### src/rtl/wavegen_pkg.sv
// rtl/wavegen_pkg.sv - shared encodings for the waveform sequencer
// Waveform selects, FSM state codes, default period length and triangle fold helper.
package wavegen_pkg;

  typedef enum logic [1:0] {
    WAVE_SINE   = 2'b00,
    WAVE_SQUARE = 2'b01,
    WAVE_SAW    = 2'b10,
    WAVE_TRI    = 2'b11
  } wave_sel_e;

  localparam logic [1:0] ST_IDLE = 2'd0;
  localparam logic [1:0] ST_LOAD = 2'd1;
  localparam logic [1:0] ST_RUN  = 2'd2;

  localparam int PERIOD_STEPS_DEF = 402;

  // Fold a rising ramp into an up/down ramp of the same period.
  function automatic logic [7:0] tri_fold(input logic [7:0] saw);
    tri_fold = saw[7] ? ~{saw[6:0], 1'b0} : {saw[6:0], 1'b0};
  endfunction

endpackage

### src/rtl/wave_sequencer_rate_divider.sv
// rtl/wave_sequencer_rate_divider.sv - programmable step strobe generator
// Emits one strobe every div_val+1 enabled clocks; clr holds the count at zero.
module rate_divider #(
  parameter int DIV_W = 16
) (
  input  logic             clk,
  input  logic             rst_n,
  input  logic             clr,
  input  logic             en,
  input  logic [DIV_W-1:0] div_val,
  output logic             strobe
);

  logic [DIV_W-1:0] div_cnt_q, div_cnt_d;

  always_comb begin
    strobe    = en && (div_cnt_q == div_val);
    div_cnt_d = div_cnt_q;
    if (clr || strobe) begin
      div_cnt_d = '0;
    end else if (en) begin
      div_cnt_d = div_cnt_q + DIV_W'(1);
    end
  end

  always_ff @(posedge clk or negedge rst_n) begin
    if (!rst_n) begin
      div_cnt_q <= '0;
    end else begin
      div_cnt_q <= div_cnt_d;
    end
  end

endmodule

### src/rtl/wave_sequencer.sv
// rtl/wave_sequencer.sv - run-time controller for the waveform generator
// Paces the oscillator, tracks its phase and shapes/attenuates the output sample.
module wave_sequencer
  import wavegen_pkg::*;
#(
  parameter int DIV_W        = 16,
  parameter int PERIOD_STEPS = PERIOD_STEPS_DEF,
  parameter int STEP_W       = 9
) (
  input  logic             clk,
  input  logic             rst,
  input  logic             start,
  input  logic             stop,
  input  logic [1:0]       wave_sel,
  input  logic [DIV_W-1:0] div_val,
  input  logic [1:0]       amp_shift,
  input  logic [7:0]       osc_data,
  output logic             osc_en,
  output logic             osc_clr,
  output logic [7:0]       wave_out,
  output logic             busy,
  output logic             period_tick
);

  localparam logic [STEP_W-1:0] LAST_STEP = STEP_W'(PERIOD_STEPS - 1);
  localparam logic [STEP_W-1:0] HALF_STEP = STEP_W'(PERIOD_STEPS / 2);
  // Ramp slope scaled by 2^16 so the sawtooth needs only a constant multiply.
  localparam logic [23:0]       SAW_K     = 24'((1 << 24) / PERIOD_STEPS);

  logic [1:0]        state_q, state_d;
  logic [STEP_W-1:0] step_q, step_d;
  logic              stop_pend_q, stop_pend_d;
  logic [1:0]        wave_sel_s_q, wave_sel_s_d;
  logic [DIV_W-1:0]  div_val_s_q, div_val_s_d;
  logic [1:0]        amp_shift_s_q, amp_shift_s_d;
  logic              osc_clr_q, osc_clr_d;
  logic [7:0]        wave_out_q, wave_out_d;

  logic              run;
  logic              boundary;
  logic [STEP_W+23:0] saw_prod;
  logic [STEP_W+7:0]  saw_hi;
  logic [7:0]         saw_v;
  logic [7:0]         v;

  assign run = (state_q == ST_RUN);

  rate_divider #(
    .DIV_W(DIV_W)
  ) u_rate_divider (
    .clk    (clk),
    .rst_n  (rst),
    .clr    (!run),
    .en     (run),
    .div_val(div_val_s_q),
    .strobe (osc_en)
  );

  assign boundary    = osc_en && (step_q == LAST_STEP);
  assign period_tick = boundary;
  assign busy        = (state_q == ST_LOAD) || run;
  assign osc_clr     = osc_clr_q;
  assign wave_out    = wave_out_q;

  always_comb begin
    saw_prod = (STEP_W+24)'(step_q) * (STEP_W+24)'(SAW_K);
    saw_hi   = (STEP_W+8)'(saw_prod >> 16);
    saw_v    = (|saw_hi[STEP_W+7:8]) ? 8'hFF : saw_hi[7:0];
    case (wave_sel_s_q)
      WAVE_SINE:   v = osc_data;
      WAVE_SQUARE: v = (step_q < HALF_STEP) ? 8'hFF : 8'h00;
      WAVE_SAW:    v = saw_v;
      WAVE_TRI:    v = tri_fold(saw_v);
      default:     v = 8'h00;
    endcase
  end

  always_comb begin
    state_d       = state_q;
    step_d        = step_q;
    stop_pend_d   = stop_pend_q;
    wave_sel_s_d  = wave_sel_s_q;
    div_val_s_d   = div_val_s_q;
    amp_shift_s_d = amp_shift_s_q;
    osc_clr_d     = 1'b0;
    wave_out_d    = run ? (v >> amp_shift_s_q) : 8'h00;

    case (state_q)
      ST_IDLE: begin
        stop_pend_d = 1'b0;
        if (start && !stop) begin
          state_d   = ST_LOAD;
          osc_clr_d = 1'b1;
        end
      end
      ST_LOAD: begin
        wave_sel_s_d  = wave_sel;
        div_val_s_d   = div_val;
        amp_shift_s_d = amp_shift;
        step_d        = '0;
        state_d       = ST_RUN;
      end
      ST_RUN: begin
        if (stop) begin
          stop_pend_d = 1'b1;
        end
        if (osc_en) begin
          step_d = boundary ? '0 : step_q + STEP_W'(1);
        end
        // Settings only change on a period boundary so the output never glitches.
        if (boundary) begin
          wave_sel_s_d  = wave_sel;
          div_val_s_d   = div_val;
          amp_shift_s_d = amp_shift;
          if (stop_pend_q || stop) begin
            state_d     = ST_IDLE;
            stop_pend_d = 1'b0;
          end
        end
      end
      default: begin
        state_d = ST_IDLE;
      end
    endcase
  end

  always_ff @(posedge clk or negedge rst) begin
    if (!rst) begin
      state_q       <= ST_IDLE;
      step_q        <= '0;
      stop_pend_q   <= 1'b0;
      wave_sel_s_q  <= '0;
      div_val_s_q   <= '0;
      amp_shift_s_q <= '0;
      osc_clr_q     <= 1'b0;
      wave_out_q    <= '0;
    end else begin
      state_q       <= state_d;
      step_q        <= step_d;
      stop_pend_q   <= stop_pend_d;
      wave_sel_s_q  <= wave_sel_s_d;
      div_val_s_q   <= div_val_s_d;
      amp_shift_s_q <= amp_shift_s_d;
      osc_clr_q     <= osc_clr_d;
      wave_out_q    <= wave_out_d;
    end
  end

endmodule
### config.mk
export PLATFORM = asap7
export DESIGN_NAME = wave_sequencer
export DESIGN_NICKNAME = d
export VERILOG_FILES = /design/src/rtl/wavegen_pkg.sv /design/src/rtl/wave_sequencer_rate_divider.sv /design/src/rtl/wave_sequencer.sv
export SDC_FILE = /design/constraint.sdc
export NUM_CORES = 1
export LEC_CHECK = 0
export CORE_MARGIN = 1
export CORE_UTILIZATION = 55
export CORNER = TC
export CTS_CLUSTER_SIZE = 12
export DETAILED_ROUTE_END_ITERATION = 8
export DONT_BUFFER_PORTS = 1
export PLACE_DENSITY = 0.75
export SLEW_MARGIN = 0
export SYNTH_ARGS = -nofsm -noshare
export SYNTH_HDL_FRONTEND = slang
export SYNTH_SLANG_ARGS = --single-unit
### constraint.sdc
# times in ps, capacitances in fF
create_clock -name clk -period 760 [get_ports clk]
set_clock_uncertainty 10 [all_clocks]
set_input_delay 152 -clock clk [delete_from_list [all_inputs] [get_ports clk]]
set_output_delay 152 -clock clk [all_outputs]
set_load 0.5 [all_outputs]
* Word level (Yosys, flattened, before mapping)
Cells that the tools add are included.
Widths: inputs -> output; s select.
** Operators by class
- Add/subtract/negate cells :: 2
- $mul :: 1
- Order comparisons :: 1
- Eq/ne operators :: 11
- Shift operators :: 1
- Mux-type cells :: 26
- Bitwise operators :: 1
- Reductions and logical operators :: 16
** Operators with widths (count)
- $mux 16 :: 3
- $mux 8 :: 4
- $pmux 16 s2 :: 1
- $pmux 8 s4 :: 1
- $mul 9x15->24 const B :: 1
- $mux 9 :: 2
- $pmux 9 s2 :: 1
- $add 16x1->16 const B :: 1
- $eq 16x16->1 :: 1
- $mux 2 :: 5
- $add 9x1->9 const B :: 1
- $eq 9x9->1 const B :: 1
- $lt 9x8->1 const B :: 1
- $not 8->8 :: 1
- $pmux 2 s2 :: 2
- $shr 8x2->8 :: 1
- $eq 2x2->1 const B :: 3
- $pmux 2 s3 :: 1
- $reduce_bool 2->1 :: 3
- $mux 1 :: 5
- $eq 2x1->1 const B :: 2
- $logic_not 2->1 :: 2
- $ne 2x1->1 const B :: 2
- $ne 2x2->1 const B :: 2
- other kinds (6) :: 12
** Storage, ports and cells
- Register bits after elaboration :: 57
- Bits of input ports :: 32
- Output and inout bits :: 12
- Word-level logic and storage cells :: 68

* Longest topological paths before layout
Gate-level depths: netlist (run 1).
- Depth in word-level cells :: 7
- Gate-level depth with buffers :: 20
- Depth with buffers taken out :: 17

* By module
A second synthesis (run 1) with hierarchy kept.
** Unflattened totals
- Cell total of the unflattened synthesis :: 654
- Area total of the unflattened synthesis :: 84.170 µm²
** Modules (own cells, without submodules)
- wave_sequencer :: times used 1, cells an instance 557, area each 68.555 µm², sequential area each 15.542 µm²
- rate_divider :: times used 1, cells an instance 97, area each 15.615 µm², sequential area each 6.065 µm²

* Least setup slack after synthesis (run 1)
Ideal clock, no wire load.
- Kind :: flip-flop to flip-flop
- From :: register step_q[7]
- To :: register wave_out_q[5], in the netlist wave_out[5]
- Setup time :: 8.5 ps
- Arrival time :: 728.1 ps
- Data required time :: 741.5 ps
- Setup slack :: 13.4 ps
- Stages on the path, launching flop included :: 18
- Path buffers :: 2
- Period minus slack after synthesis :: 746.6 ps
- Cell sequence :: DFFASRHQNx1 BUFx2 OR2x2 BUFx2 NOR2x1 AO221x1 FAx1 FAx1 OR2x2 AO21x1 OA211x2 AO221x1 OA211x2 OA211x2 AO21x1 OR3x1 AO21x1 OA211x2
** Between the ends
- Cells in the longest elaborated chain, start to end :: 7
- Elaborated cells on any way between the ends :: 9
- Those cells by class :: mul: 1; order compare: 1; shift: 1; mux: 5; bitwise: 1
** Ends and longest elaborated chain
- start: declaration :: RTL line wave_sequencer.sv:31 : logic [STEP_W-1:0] step_q, step_d;
- start signal: assignment :: RTL line wave_sequencer.sv:139 : step_q <= step_d;
- $mul 9x15->24 :: RTL line wave_sequencer.sv:66 : saw_prod = (STEP_W+24)'(step_q) * (STEP_W+24)'(SAW_K);
- $mux 8 :: RTL line wave_sequencer.sv:68 : saw_v = (|saw_hi[STEP_W+7:8]) ? 8'hFF : saw_hi[7:0];
- $not 8->8 :: RTL line wavegen_pkg.sv:20 : tri_fold = saw[7] ? ~{saw[6:0], 1'b0} : {saw[6:0], 1'b0};
- $mux 8 :: RTL line wavegen_pkg.sv:20
- $pmux 8 s4 * :: RTL line wave_sequencer.sv:69 : case (wave_sel_s_q)
- $shr 8x2->8 * :: RTL line wave_sequencer.sv:86 : wave_out_d = run ? (v >> amp_shift_s_q) : 8'h00;
- $mux 8 * :: RTL line wave_sequencer.sv:86
- net wave_out_d[5] :: RTL line wave_sequencer.sv:37 : logic [7:0] wave_out_q, wave_out_d;
- end signal: assignment :: RTL line wave_sequencer.sv:145 : wave_out_q <= wave_out_d;
- end: declaration :: RTL line wave_sequencer.sv:37
Mark *: on every way through the listed nets, which the timed path passes. The rest lies on a longest branch.
A chain may end at the register's enable or synchronous reset.

* Final worst setup path (run 1)
- From :: register step_q[8]
- To :: register wave_out_q[5], in the netlist wave_out[5]
The elaborated chain is that of the path after synthesis.

==> results summary, run 1 <==
The floorplan has 44 rows. In the synthesized netlist the dominant register cell turns out to be DFFASRHQNx1_ASAP7_75t_R. The critical path's slowest cell is FAx1_ASAP7_75t_R. The run finished with clean final reports. In this run, distinct cell masters in the synthesized netlist total 42. The summed instance area of the synthesized netlist is 79.91 sq um.

Of the total power, combinational logic draws 0.463. The total count of max-transition violations in the final report was 0. The transition at the pin with the smallest max-transition slack came out at 222.8 ps.

In this run the power density over the cells is 4236 nW/um^2. After synthesis, the cell types taking the most area are DFFASRHQNx1_ASAP7_75t_R (27%), NAND2x1_ASAP7_75t_R (5.9%), XNOR2x2_ASAP7_75t_R (5.8%), OA21x2_ASAP7_75t_R (5.5%), AND3x1_ASAP7_75t_R (4.5%). The total of warnings raised by yosys came out at 1. The worst register-to-register path ends at wave_out[5]$_DFF_PN0_. The share of layout cells above drive strength 1 is 0.3234. The startpoint identified for the worst register-to-register timing path is step_q[8]$_DFFE_PN0P_. The worst-case IR drop observed on VDD is 1.608 mV. The instance count of the mapped netlist is 616. The portion of total power attributed to sequential cells is 0.359.

The fraction of post-synthesis cell area in the top cell type by area is 0.2704. The number of global-route vias before repair came out at 5,227. The share of the clock period used by the worst path is 0.9178. Routability-driven placement finished with a final weighted congestion of 0.6213. The CTS tree is built. The total global-route track usage came out at 0.09647.

The final-layout worst hold slack came out at 54.77 ps. The x dimension of the die is 14.05 microns. Of all nets on the critical path, the largest fanout is 7. For the worst setup path, the data required time is 804 ps.

The share of total power in the clock network came out at 0.179. The switching part of the total power came out at 0.3756. The maximum number of pins on one net before global-route repair came out at 58. Across the run, the number of max-cap violations was 0. The clock tree synthesis step divided the H-tree into 3 levels. For this block, the via count after detailed routing is 5,831. Data on the critical path arrives at its endpoint at 741 ps. The summed area of non-filler cells in the final layout came out at 85.40 sq um.

The number of top-level pins came out at 44. The initial core utilization is 0.5611. The share of async-settable or async-resettable flops after synthesis came out at 1.000. The overall overflow remaining after global route came out at 0. The switching component of the power came out at 0.0001359 W. The layout net count is 707.

Adding up every negative setup slack in the final design gives 0 ps. The number of nets still failing antenna checks after routing came out at 0. The area growth from synthesis to layout is 6.860%.

The worst register-to-register path has a depth of 16. The most frequent cell on the critical path is OA211x2_ASAP7_75t_R. The worst setup path is launched from a flop. The classification of the worst-slack hold path is input pin to asynchronous set/reset pin.

The violation count after the first detailed-route iteration came out at 135. The register-to-register setup slack is 62 ps. The wire length per cell after detailed routing came out at 2.040 microns. The mean area per synthesized cell came out at 0.1297 sq um. The delay of the slowest critical-path stage is 96 ps. The antenna diode count came out at 0. The clock latency on the worst-skew pair is 61 ps. The via count normalized by instance count came out at 7.682. Setup repair after global routing left no endpoint under its margin. The final count of negative-setup-slack endpoints came out at 0. DFFASRHQNx1_ASAP7_75t_R is the most common cell in the netlist. The internal portion of total power came out at 0.0002258 W. Fill cells in the final layout number 765. The number of hold buffers added after CTS was 0. The DRC violation count after routing is 0. The cell sitting at the root of the clock tree is a BUFx4_ASAP7_75t_R. The cell accounting for the most synthesized area is DFFASRHQNx1_ASAP7_75t_R. The area of the die came out at 197.5 sq um. The post-place instance area is 83.73 sq um. In this run the deepest clock path goes through 2 buffers. The critical path goes through INVx1 > AND2x2 > XNOR2x2 > FAx1 > FAx1 > BUFx3 > OR2x2 > AO21x1 > OA211x2 > AO221x1 > OA211x2 > OA211x2 > AO21x1 > OR3x1 > AO21x1 > OA211x2. The achievable clock frequency is 1.434 GHz. In this run, post-CTS repair resized a total of 0 instances. STA classifies the critical path endpoint as a flop.

The die boundary height came out at 14.05 microns. The first global-routing pass estimated 2.510 mm of wire. The number of storage elements in the synthesis netlist came out at 57.

Clock-pin slew was measured on the worst setup and hold paths at 20 ps. The share of synthesized area occupied by flip-flops and latches is 0.2704. The clock period minus final worst setup slack is 697.6 ps. The pre-antenna-repair detailed-routing pass consisted of 4 iterations. The core outline area is 142.4 sq um. The total count of hold-check failures in the final report came out at 0. For this block, the routed nets add up to 1.548 mm of wire. The worst relative slew slack is 0.3036.

The worst setup path is of the flop to flop kind. The analysis attributes to cell leakage a power of 72.93 nW. Counting every sink on the clock net gives 57.

The half-perimeter wire length after detailed placement came out at 1.204 mm. Port buffering added 0 buffers. The CTS buffer count came out at 9. By count the netlist is led by DFFASRHQNx1_ASAP7_75t_R (57), NAND2x1_ASAP7_75t_R (54), INVx1_ASAP7_75t_R (49), OA21x2_ASAP7_75t_R (43), AND3x1_ASAP7_75t_R (41).
==> how the worst max path moves through the flow <==
stage	from	slack [ps]	cells after the start	to
6_report	step_q[8]$_DFFE_PN0P_	62	16	wave_out[5]$_DFF_PN0_
5_1_grt	step_q[7]$_DFFE_PN0P_	40	19	wave_out[2]$_DFF_PN0_
4_1_cts	step_q[8]$_DFFE_PN0P_	4	15	wave_out[5]$_DFF_PN0_
3_5_place_dp	step_q[8]$_DFFE_PN0P_	8	15	wave_out[5]$_DFF_PN0_
3_3_place_gp	step_q[8]$_DFFE_PN0P_	18	15	wave_out[5]$_DFF_PN0_
2_1_floorplan	step_q[7]$_DFFE_PN0P_	13	17	wave_out[5]$_DFF_PN0_
==> power by group through the flow <==
stage | Clock (W) | Combinational (W) | Sequential (W)
2_1_floorplan | 0 | 0.000161 | 0.000121
3_3_place_gp | 0 | 0.000164 | 0.000131
3_5_place_dp | 0 | 0.000166 | 0.000131
4_1_cts | 0.0000652 | 0.000167 | 0.000130
5_1_grt | 0.0000681 | 0.000174 | 0.000131
6_report | 0.0000646 | 0.000167 | 0.000130
==> cell usage in the layout, fill, tap and decap left out, types with 3 or more instances in the layout <==
master	instances
AO211x2_ASAP7_75t_R	3
AO22x1_ASAP7_75t_R	6
NOR3x1_ASAP7_75t_R	10
AO21x1_ASAP7_75t_R	39
MAJx2_ASAP7_75t_R	3
DFFASRHQNx1_ASAP7_75t_R	57
AND3x1_ASAP7_75t_R	41
TIEHIx1_ASAP7_75t_R	57
OA21x2_ASAP7_75t_R	43
INVx1_ASAP7_75t_R	49
AO221x1_ASAP7_75t_R	12
XNOR2x1_ASAP7_75t_R	5
BUFx4_ASAP7_75t_R	9
OA22x2_ASAP7_75t_R	4
OR2x2_ASAP7_75t_R	20
OR4x1_ASAP7_75t_R	10
OA31x2_ASAP7_75t_R	5
NOR2x1_ASAP7_75t_R	17
BUFx3_ASAP7_75t_R	17
AOI211x1_ASAP7_75t_R	4
NAND2x1_ASAP7_75t_R	54
OR3x1_ASAP7_75t_R	38
AOI21x1_ASAP7_75t_R	8
AOI221x1_ASAP7_75t_R	4
XNOR2x2_ASAP7_75t_R	29
OAI21x1_ASAP7_75t_R	16
OA211x2_ASAP7_75t_R	17
FAx1_ASAP7_75t_R	8
AND4x1_ASAP7_75t_R	10
XOR2x2_ASAP7_75t_R	21
OR5x1_ASAP7_75t_R	3
AND2x2_ASAP7_75t_R	33
==> sequential cells by signal, summed over array words and instances, names as in the netlist <==
signal                    flops
state_q                       2
wave_sel_s_q                  2
stop_pend_q                   1
amp_shift_s_q                 2
wave_out                      8
osc_clr                       1
u_rate_divider.div_cnt_q     16
step_q                        9
div_val_s_q                  16
==> through the flow <==
| stage | total power (W) | setup slack [ps] | util | std cells |
|---|---|---|---|---|
| final | 0.0003617 | 62.44 | 0.5996 | 759 |
| after CTS | 0.0003615 | 4.402 | 0.5990 | 758 |
| after floorplan | 0.0002826 | 13.42 | - | 672 |
| after global routing | 0.0003732 | 40.32 | 0.5996 | 759 |
| after detailed placement | 0.0002975 | 8.299 | 0.5879 | 743 |
| after global placement | 0.0002949 | 17.55 | 0.5879 | 743 |
==> cell type report <==
| class | count | area [sq um] | share of cell area |
|---|---|---|---|
| Inverter | 49 | 2.143 | 0.02510 |
| Sequential cell | 57 | 21.61 | 0.2530 |
| Tap cell | 88 | 2.566 | 0.03005 |
| Clock buffer | 13 | 1.414 | 0.01656 |
| Multi-Input combinational cell | 475 | 53.38 | 0.6251 |
| Clock inverter | 2 | 0.1604 | 0.001878 |
| Tie cell | 57 | 2.493 | 0.02920 |
| Timing Repair Buffer | 18 | 1.633 | 0.01912 |
==> timing repair <==
item,4_1_cts,5_1_grt
setup buffers,0,1
endpoints found under the setup margin,0,6
hold endpoints to repair,0,0
==> metal layers <==
metal	wire length, microns	vias up	GRT usage
M1	-	2191	-
M2	556	3249	0.2204
M3	807	355	0.2056
M4	159	36	0.02489
M5	24	0	0.01626
M6	0	0	0
M7	0	-	0
==> cells by family after synthesis <==
group / after synthesis / share of synthesized area
AO/OA/AOI/OAI: 170 / 0.2549
XOR/XNOR: 55 / 0.1113
adder cells (fa/ha/maj): 11 / 0.02536
buffers and inverters: 83 / 0.06112
flip-flops: 57 / 0.2704
other: 1 / 0.0005473
AND/OR/NAND/NOR: 239 / 0.2764
==> critical path, delay by kind of cell (launching register included) <==
family / cells / cell delay, ps
AO/OA/AOI/OAI: 8 / 250
XOR/XNOR: 1 / 39
adder cells (fa/ha/maj): 2 / 156
buffers and inverters: 2 / 64
flip-flops: 1 / 79
AND/OR/NAND/NOR: 3 / 92
(Power assumes the default switching activity.)
==> inputs of run 2 (changes only) <==
PLACE_DENSITY = 0.72   (was 0.75)
clock period = 675 ps   (was 760 ps; I/O delays follow)
==> results summary, run 2 (synthesized netlist as in run 1, its figures left out) <==
The post-layout worst setup margin came out at 18.98 ps. The first global-routing pass estimated 2.519 mm of wire. The row count is 44. The share of layout cells above drive strength 1 came out at 0.3416. The largest registers in the layout are div_val_s_q: 16 flops, u_rate_divider.div_cnt_q: 16 flops, step_q: 9 flops. The synthesis-to-finish area growth came out at 8.739%. From bottom edge to top edge, the die measures 14.05 microns. The clock latency on the worst-skew pair is 61 ps. The worst setup slack after placement is 4.024 ps. The TritonCTS sink count came out at 57. The flow ran to the end, and the final reports show no timing, DRC or antenna violations.

The worst setup path is of the flop to flop kind. The total global-route track usage came out at 0.09811. Routability-driven placement finished with a final weighted congestion of 0.6131.

For this design the top-level I/O count stands at 44. Clock tree synthesis inserted a total of 9 buffers. The max-capacitance violation count is 0.

The final total power is 0.0004072 W. Derived from the worst setup path, the maximum achievable clock frequency is 1.524 GHz. The number of nets still failing antenna checks after routing is 0. After routing, the total negative slack on setup checks comes to 0 ps.

The maximum number of pins on one net before global-route repair is 58. The transition at the pin with the smallest max-transition slack came out at 109.9 ps. The routed via count is 6,000. The multi-input combinational cells in the finished layout cover a total of 53.49 sq um. STA classifies the critical path startpoint as a flop. CTS built an H-tree with a depth of 3. STA classifies the critical path endpoint as a flop. The total count of hold-check failures in the final report came out at 0. The half-perimeter wire length after detailed placement is 1.234 mm. The overall overflow remaining after global route is 0. Along the worst path, the maximum fanout reaches 5.

The clock slew at the register clock pins of the worst setup and hold paths is 20 ps. The clock period minus final worst setup slack is 656.0 ps. The number of global-route vias before repair is 5,269. Across the whole layout, storage elements account for 21.61 sq um. The initial core utilization is 0.5611. Setup repair after global routing could not meet its margin everywhere.

The floorplan step defined a die boundary enclosing 197.5 sq um. After detailed routing, the M4 layer carries 163 microns of wire. The final count of negative-setup-slack endpoints came out at 0. The quantity of I/O buffers inserted on ports is 0. The data arrival time of the critical path is 700 ps. The number of optimization iterations in the first detailed-route pass is 4. The top cell types in the final layout, fill and taps aside, are DFFASRHQNx1_ASAP7_75t_R (57), TIEHIx1_ASAP7_75t_R (57), NAND2x1_ASAP7_75t_R (54), INVx1_ASAP7_75t_R (47), OA21x2_ASAP7_75t_R (43).

The total length of routed M3 wires came out at 795 microns. The worst hold path belongs to the class input pin to asynchronous set/reset pin. The layout net count came out at 721.

The critical path data required time came out at 719 ps. Summed over all cells, the static leakage comes to 76.61 nW. The detailed-route wire length is 1.576 mm. The detailed router put a total of 579 microns of wire on M2. For this design the ratio of total power to cell area is 4686 nW/um^2.

The worst relative slew slack is 0.6565. The DRC violation count after routing is 0. The maximum buffer depth of the clock tree is 2.

The highest ir drop seen on vdd came out at 2.164 mV. Using the TritonRoute via totals, the vias-per-cell ratio works out to 7.762. The antenna diode count came out at 0. TritonCTS built the clock tree.

The violation count after the first detailed-route iteration is 150. With fillers left out, the area of the finished cells amounts to 86.90 sq um. The filler cell count in the final layout is 772.

Dividing the detail-routed wire length by the instance count gives 2.039 microns. The floorplan step defined a core boundary enclosing 142.4 sq um. The final-layout worst hold slack came out at 37.69 ps. The share of the clock period used by the worst path came out at 0.9719. The total count of max-transition violations in the final report is 0.

The x dimension of the die came out at 14.05 microns. In this run the clock root is driven by a BUFx4_ASAP7_75t_R. The post-place instance area came out at 84.48 sq um.
run 2: layer usage:
layer  up-vias  global-route usage  share of wire
M1        2220                   -              -
M2        3348              0.2314           0.37
M3         391              0.2006           0.50
M4          41             0.02408           0.10
M5           0             0.02133          0.024
M6           0                   0              0
M7           -                   0              0
run 2: final timing paths:
| path | slack [ps] | startpoint | cells after the start | to |
|---|---|---|---|---|
| worst max register to register | 19 | step_q[8]$_DFFE_PN0P_ | 15 | wave_out[0]$_DFF_PN0_ |
| max in group asynchronous | 597 | rst | 0 | wave_out[4]$_DFF_PN0_ |
| worst max-delay path | 19 | step_q[8]$_DFFE_PN0P_ | 15 | wave_out[0]$_DFF_PN0_ |
| worst min-delay path | 38 | rst | 0 | u_rate_divider.div_cnt_q[5]$_DFF_PN0_ |
| min in group clk | 60 | stop_pend_q$_DFFE_PN0P_ | 2 | stop_pend_q$_DFFE_PN0P_ |
| worst min register to register | 60 | stop_pend_q$_DFFE_PN0P_ | 2 | stop_pend_q$_DFFE_PN0P_ |
run 2: timing repair:
item,in CTS,in global routing
setup endpoints to repair,1,7
hold buffers,0,0
resized for setup,0,3
setup buffers,1,7
pin swaps,1,7
run 2: layout make-up:
type,instances,area share
inverters,49,0.02500
well taps,88,0.02953
clock buffers,13,0.01661
repair buffers,32,0.03423
clock inverters,2,0.001678
multi-input cells,475,0.6156
flip-flops and latches,57,0.2487
tie cells,57,0.02869
run 2: per-stage QoR:
stage	utilization	std cells
after floorplan	-	672
after global placement	0.5932	750
after detailed placement	0.5932	750
after CTS	0.6049	766
after global routing	0.6102	773
final	0.6102	773
run 2: power by group:
part | switching (W) | total [W] | internal, W
combinational | 0.0000876 | 0.000188 | 0.000100
clock | 0.0000345 | 0.0000734 | 0.0000390
sequential | 0.0000302 | 0.000146 | 0.000116
total | 0.000152 | 0.000407 | 0.000255
run 2: worst max-delay path, cell delays in order (launching register included):
cell	delay [ps]
DFFASRHQNx1_ASAP7_75t_R	75
OR2x2_ASAP7_75t_R	34
NOR2x2_ASAP7_75t_R	13
AO221x1_ASAP7_75t_R	39
FAx1_ASAP7_75t_R	80
FAx1_ASAP7_75t_R	68
BUFx3_ASAP7_75t_R	32
AO211x2_ASAP7_75t_R	27
MAJx2_ASAP7_75t_R	34
OA211x2_ASAP7_75t_R	39
AO221x1_ASAP7_75t_R	32
OR5x1_ASAP7_75t_R	54
NAND2x1_ASAP7_75t_R	23
AOI221x1_ASAP7_75t_R	24
AO21x1_ASAP7_75t_R	31
OA211x2_ASAP7_75t_R	33
==> inputs of run 3 (changes only) <==
SYNTH_HIERARCHICAL = 1   (was not set)
SYNTH_MINIMUM_KEEP_SIZE = 0   (was not set)
==> results summary, run 3 <==
The commonest cells after synthesis are INVx1_ASAP7_75t_R (65), DFFASRHQNx1_ASAP7_75t_R (57), AO21x1_ASAP7_75t_R (51), NOR2x1_ASAP7_75t_R (44), AND3x1_ASAP7_75t_R (42). The transition at the pin with the smallest max-transition slack came out at 109.1 ps. The layout net count came out at 752. For this run, global-route usage on M3 was measured as 0.2019. For this run, global-route usage on M2 was measured as 0.2220. The routed via count came out at 6,028.

The overall overflow remaining after global route came out at 0. The fraction of post-synthesis cell area in the top cell type by area is 0.2567. The CTS buffer count came out at 9. The cell that appears most often on the critical path is XNOR2x2_ASAP7_75t_R. The pre-antenna-repair detailed-routing pass consisted of 3 iterations. The critical path capture point type is a flop. The half-perimeter wire length after detailed placement came out at 1.291 mm. After detailed routing, the total wire length is 1.617 mm. At the end of routability-driven placement, the weighted congestion stood at 0.5701.

The filler cell count in the final layout is 807. The wire length per cell after detailed routing is 2.004 microns. The total global-route track usage came out at 0.09692. The total count of hold-check failures in the final report came out at 0.

The delay of the slowest critical-path stage is 72 ps. The critical path data required time is 709 ps. Ranked by total cell area, the synthesized netlist is headed by DFFASRHQNx1_ASAP7_75t_R (26%), XNOR2x2_ASAP7_75t_R (6.3%), AO21x1_ASAP7_75t_R (5.3%), NOR2x1_ASAP7_75t_R (4.6%), AND3x1_ASAP7_75t_R (4.4%).

The summed area of non-filler cells in the final layout is 90.73 sq um. The startpoint kind of the worst setup timing path is a flop. For this design the static power due to leakage is 89.32 nW. Compared with the post-synthesis result, the final layout area differs by 7.795%. The quantity of I/O buffers inserted on ports came out at 0.

The final count of negative-setup-slack endpoints came out at 0. The maximum buffer depth of the clock tree is 2. For this design, the slowest cell found on the critical path is DFFASRHQNx1_ASAP7_75t_R. The clock slew at the register clock pins of the worst setup and hold paths came out at 24 ps. Power comes to 0.0001504 W.

The worst path needs 644.4 ps of the cycle, external delays included. The share of synthesized area occupied by flip-flops and latches is 0.2567. The setup path with the least slack is of type flop to flop. The die covers 206.5 sq um.

The x dimension of the die came out at 14.37 microns. The count of H-tree levels built during CTS came out at 3. The core outline area came out at 149.6 sq um. The first-pass GRT wire length came out at 2.648 mm. The maximum number of pins on one net before global-route repair came out at 58. At the later pin of the worst-skew pair, clock insertion delay measures 64 ps. After synthesis, the mean cell area works out to 0.1287 sq um.

The share of layout cells above drive strength 1 is 0.3026. In the routed design, unresolved DRC markers number 0. The share of async-settable or async-resettable flops after synthesis came out at 1.000. The data arrival time of the critical path came out at 678 ps. Once layout is complete, the utilization of the core stands at 0.6065. The largest registers in the layout are div_val_s_q: 16 flops, u_rate_divider/div_cnt_q: 16 flops, step_q: 9 flops.

The routing layer with the top usage in global route is M2. The most common cell in the netlist is INVx1_ASAP7_75t_R. The antenna diode count came out at 0. The number of nets still failing antenna checks after routing is 0. The signal on the critical path passes through BUFx3 > XNOR2x2 > XNOR2x2 > XNOR2x2 > FAx1 > INVx1 > AND2x2 > OAI21x1 > OA21x2 > OA21x2 > OAI22x1 > AO21x1 > XOR2x2 > OR4x1 > AND4x1 > OA31x2 > OA31x2.

The via count normalized by instance count is 7.470. Setup repair after global routing left no endpoint under its margin. The initial core utilization came out at 0.5627. For this run, the leading register cell type out of synthesis is DFFASRHQNx1_ASAP7_75t_R. The power per standard cell area is 1657 nW/um^2. The top fanout value on the critical path is 12.

TritonCTS built the clock tree. The highest ir drop seen on vdd is 0.9255 mV. The run finished with clean final reports. The instance count of the mapped netlist is 654. The cell accounting for the most synthesized area is DFFASRHQNx1_ASAP7_75t_R. During I/O placement, the number of pins put on the boundary was 44. After the first detailed-routing iteration, the DRC count stood at 243.

The total count of max-transition violations in the final report is 0. The achievable clock frequency came out at 1.552 GHz. The max-capacitance violation count came out at 0. The number of storage elements in the synthesis netlist came out at 57. For this design, the sink count on the clock tree is 57. The post-cts sizing count is 0.

The row count is 45. The worst hold path belongs to the class input pin to asynchronous set/reset pin. The synthesized netlist contains 46 unique library cells.

In the global route stage, M4 resource usage came out at 0.02246. The total of warnings raised by yosys is 33. The worst relative slew slack is 0.6591. The post-place instance area came out at 88.75 sq um. The number of global-route vias before repair came out at 5,499.

The library cells used most frequently in the layout, excluding fill and tap cells, are INVx1_ASAP7_75t_R (65), DFFASRHQNx1_ASAP7_75t_R (57), TIEHIx1_ASAP7_75t_R (57), AO21x1_ASAP7_75t_R (51), NOR2x1_ASAP7_75t_R (44). The worst reg-to-reg path cell count is 17. Measured along the y axis, the die boundary spans 14.37 microns. The final-layout worst hold slack came out at 33.71 ps. The most common library cell in the layout ignoring fill and taps is INVx1_ASAP7_75t_R. In the finished design, the share of the clock period the worst path needs comes to 0.9546.

CTS placed an instance of BUFx4_ASAP7_75t_R at the clock tree root. The summed instance area of the synthesized netlist is 84.17 sq um.
## run 3: kinds of logic (layout without fill, tap and decap cells)
kind of cell | count (synthesis) | in the layout | synth area share
xor+xnor | 62 | 62 | 0.1200
flops | 57 | 57 | 0.2567
compound gates | 176 | 176 | 0.2548
fa+ha+maj | 11 | 11 | 0.02408
other cells | 2 | 57 | 0.001039
buf+inv | 104 | 112 | 0.07171
simple gates | 242 | 242 | 0.2716
## run 3: critical path: cells and delay by family, from the launching register on
kind            cells  cell delay [ps]
compound gates      7              198
xor+xnor            4              142
fa+ha+maj           1               48
buf+inv             2               63
flops               1               72
simple gates        3               88
## run 3: timing repair
item | CTS | global route
setup buffers | 1 | 1
pin swaps | 1 | 1
cloned | 0 | 0
endpoints found under the setup margin | 6 | 5
hold buffers | 0 | 0
## run 3: final timing paths
kind                       slack [ps]                                       end                     from
max                                31                     wave_out[4]$_DFF_PN0_    step_q[7]$_DFFE_PN0P_
min                                34  u_rate_divider/div_cnt_q[12]$_DFFE_PN0P_                      rst
max reg2reg                        31                     wave_out[4]$_DFF_PN0_    step_q[7]$_DFFE_PN0P_
min reg2reg                        64                    state_q[1]$_DFFE_PN0P_  stop_pend_q$_DFFE_PN0P_
max in group asynchronous         592                     step_q[6]$_DFFE_PN0P_                      rst
min in group clk                   60                    state_q[0]$_DFFE_PN0P_                    start
## run 3: cell type report
type	instances	area, sq um	share of cell area
clock inverters	3	0.2624	0.002892
well taps	90	2.624	0.02892
tie cells	57	2.493	0.02748
inverters	66	2.901	0.03198
multi-input cells	491	56.50	0.6227
repair buffers	30	2.799	0.03085
flip-flops and latches	57	21.61	0.2381
clock buffers	13	1.545	0.01703
## run 3: per-stage QoR
step	instances	setup WS, ps	setup TNS [ps]
6_report	807	30.61	0
5_1_grt	807	14.37	0
2_1_floorplan	709	0.2658	0
4_1_cts	806	26.89	0
3_5_place_dp	789	-26.06	-140.1
3_3_place_gp	789	-14.88	-70.31
## run 3: power breakdown
| group | internal (W) | switching [W] |
|---|---|---|
| logic | 0.00000276 | 0.00000408 |
| registers | 0.0000605 | 0.000000207 |
| clock network | 0.0000434 | 0.0000394 |
## run 3: routing by layer
metal | vias up | share of wire | wire length (microns)
M7 | - | 0 | 0
M1 | 2311 | - | -
M5 | 0 | 0.025 | 40
M2 | 3347 | 0.36 | 587
M6 | 0 | 0 | 0
M3 | 337 | 0.52 | 842
M4 | 33 | 0.091 | 147
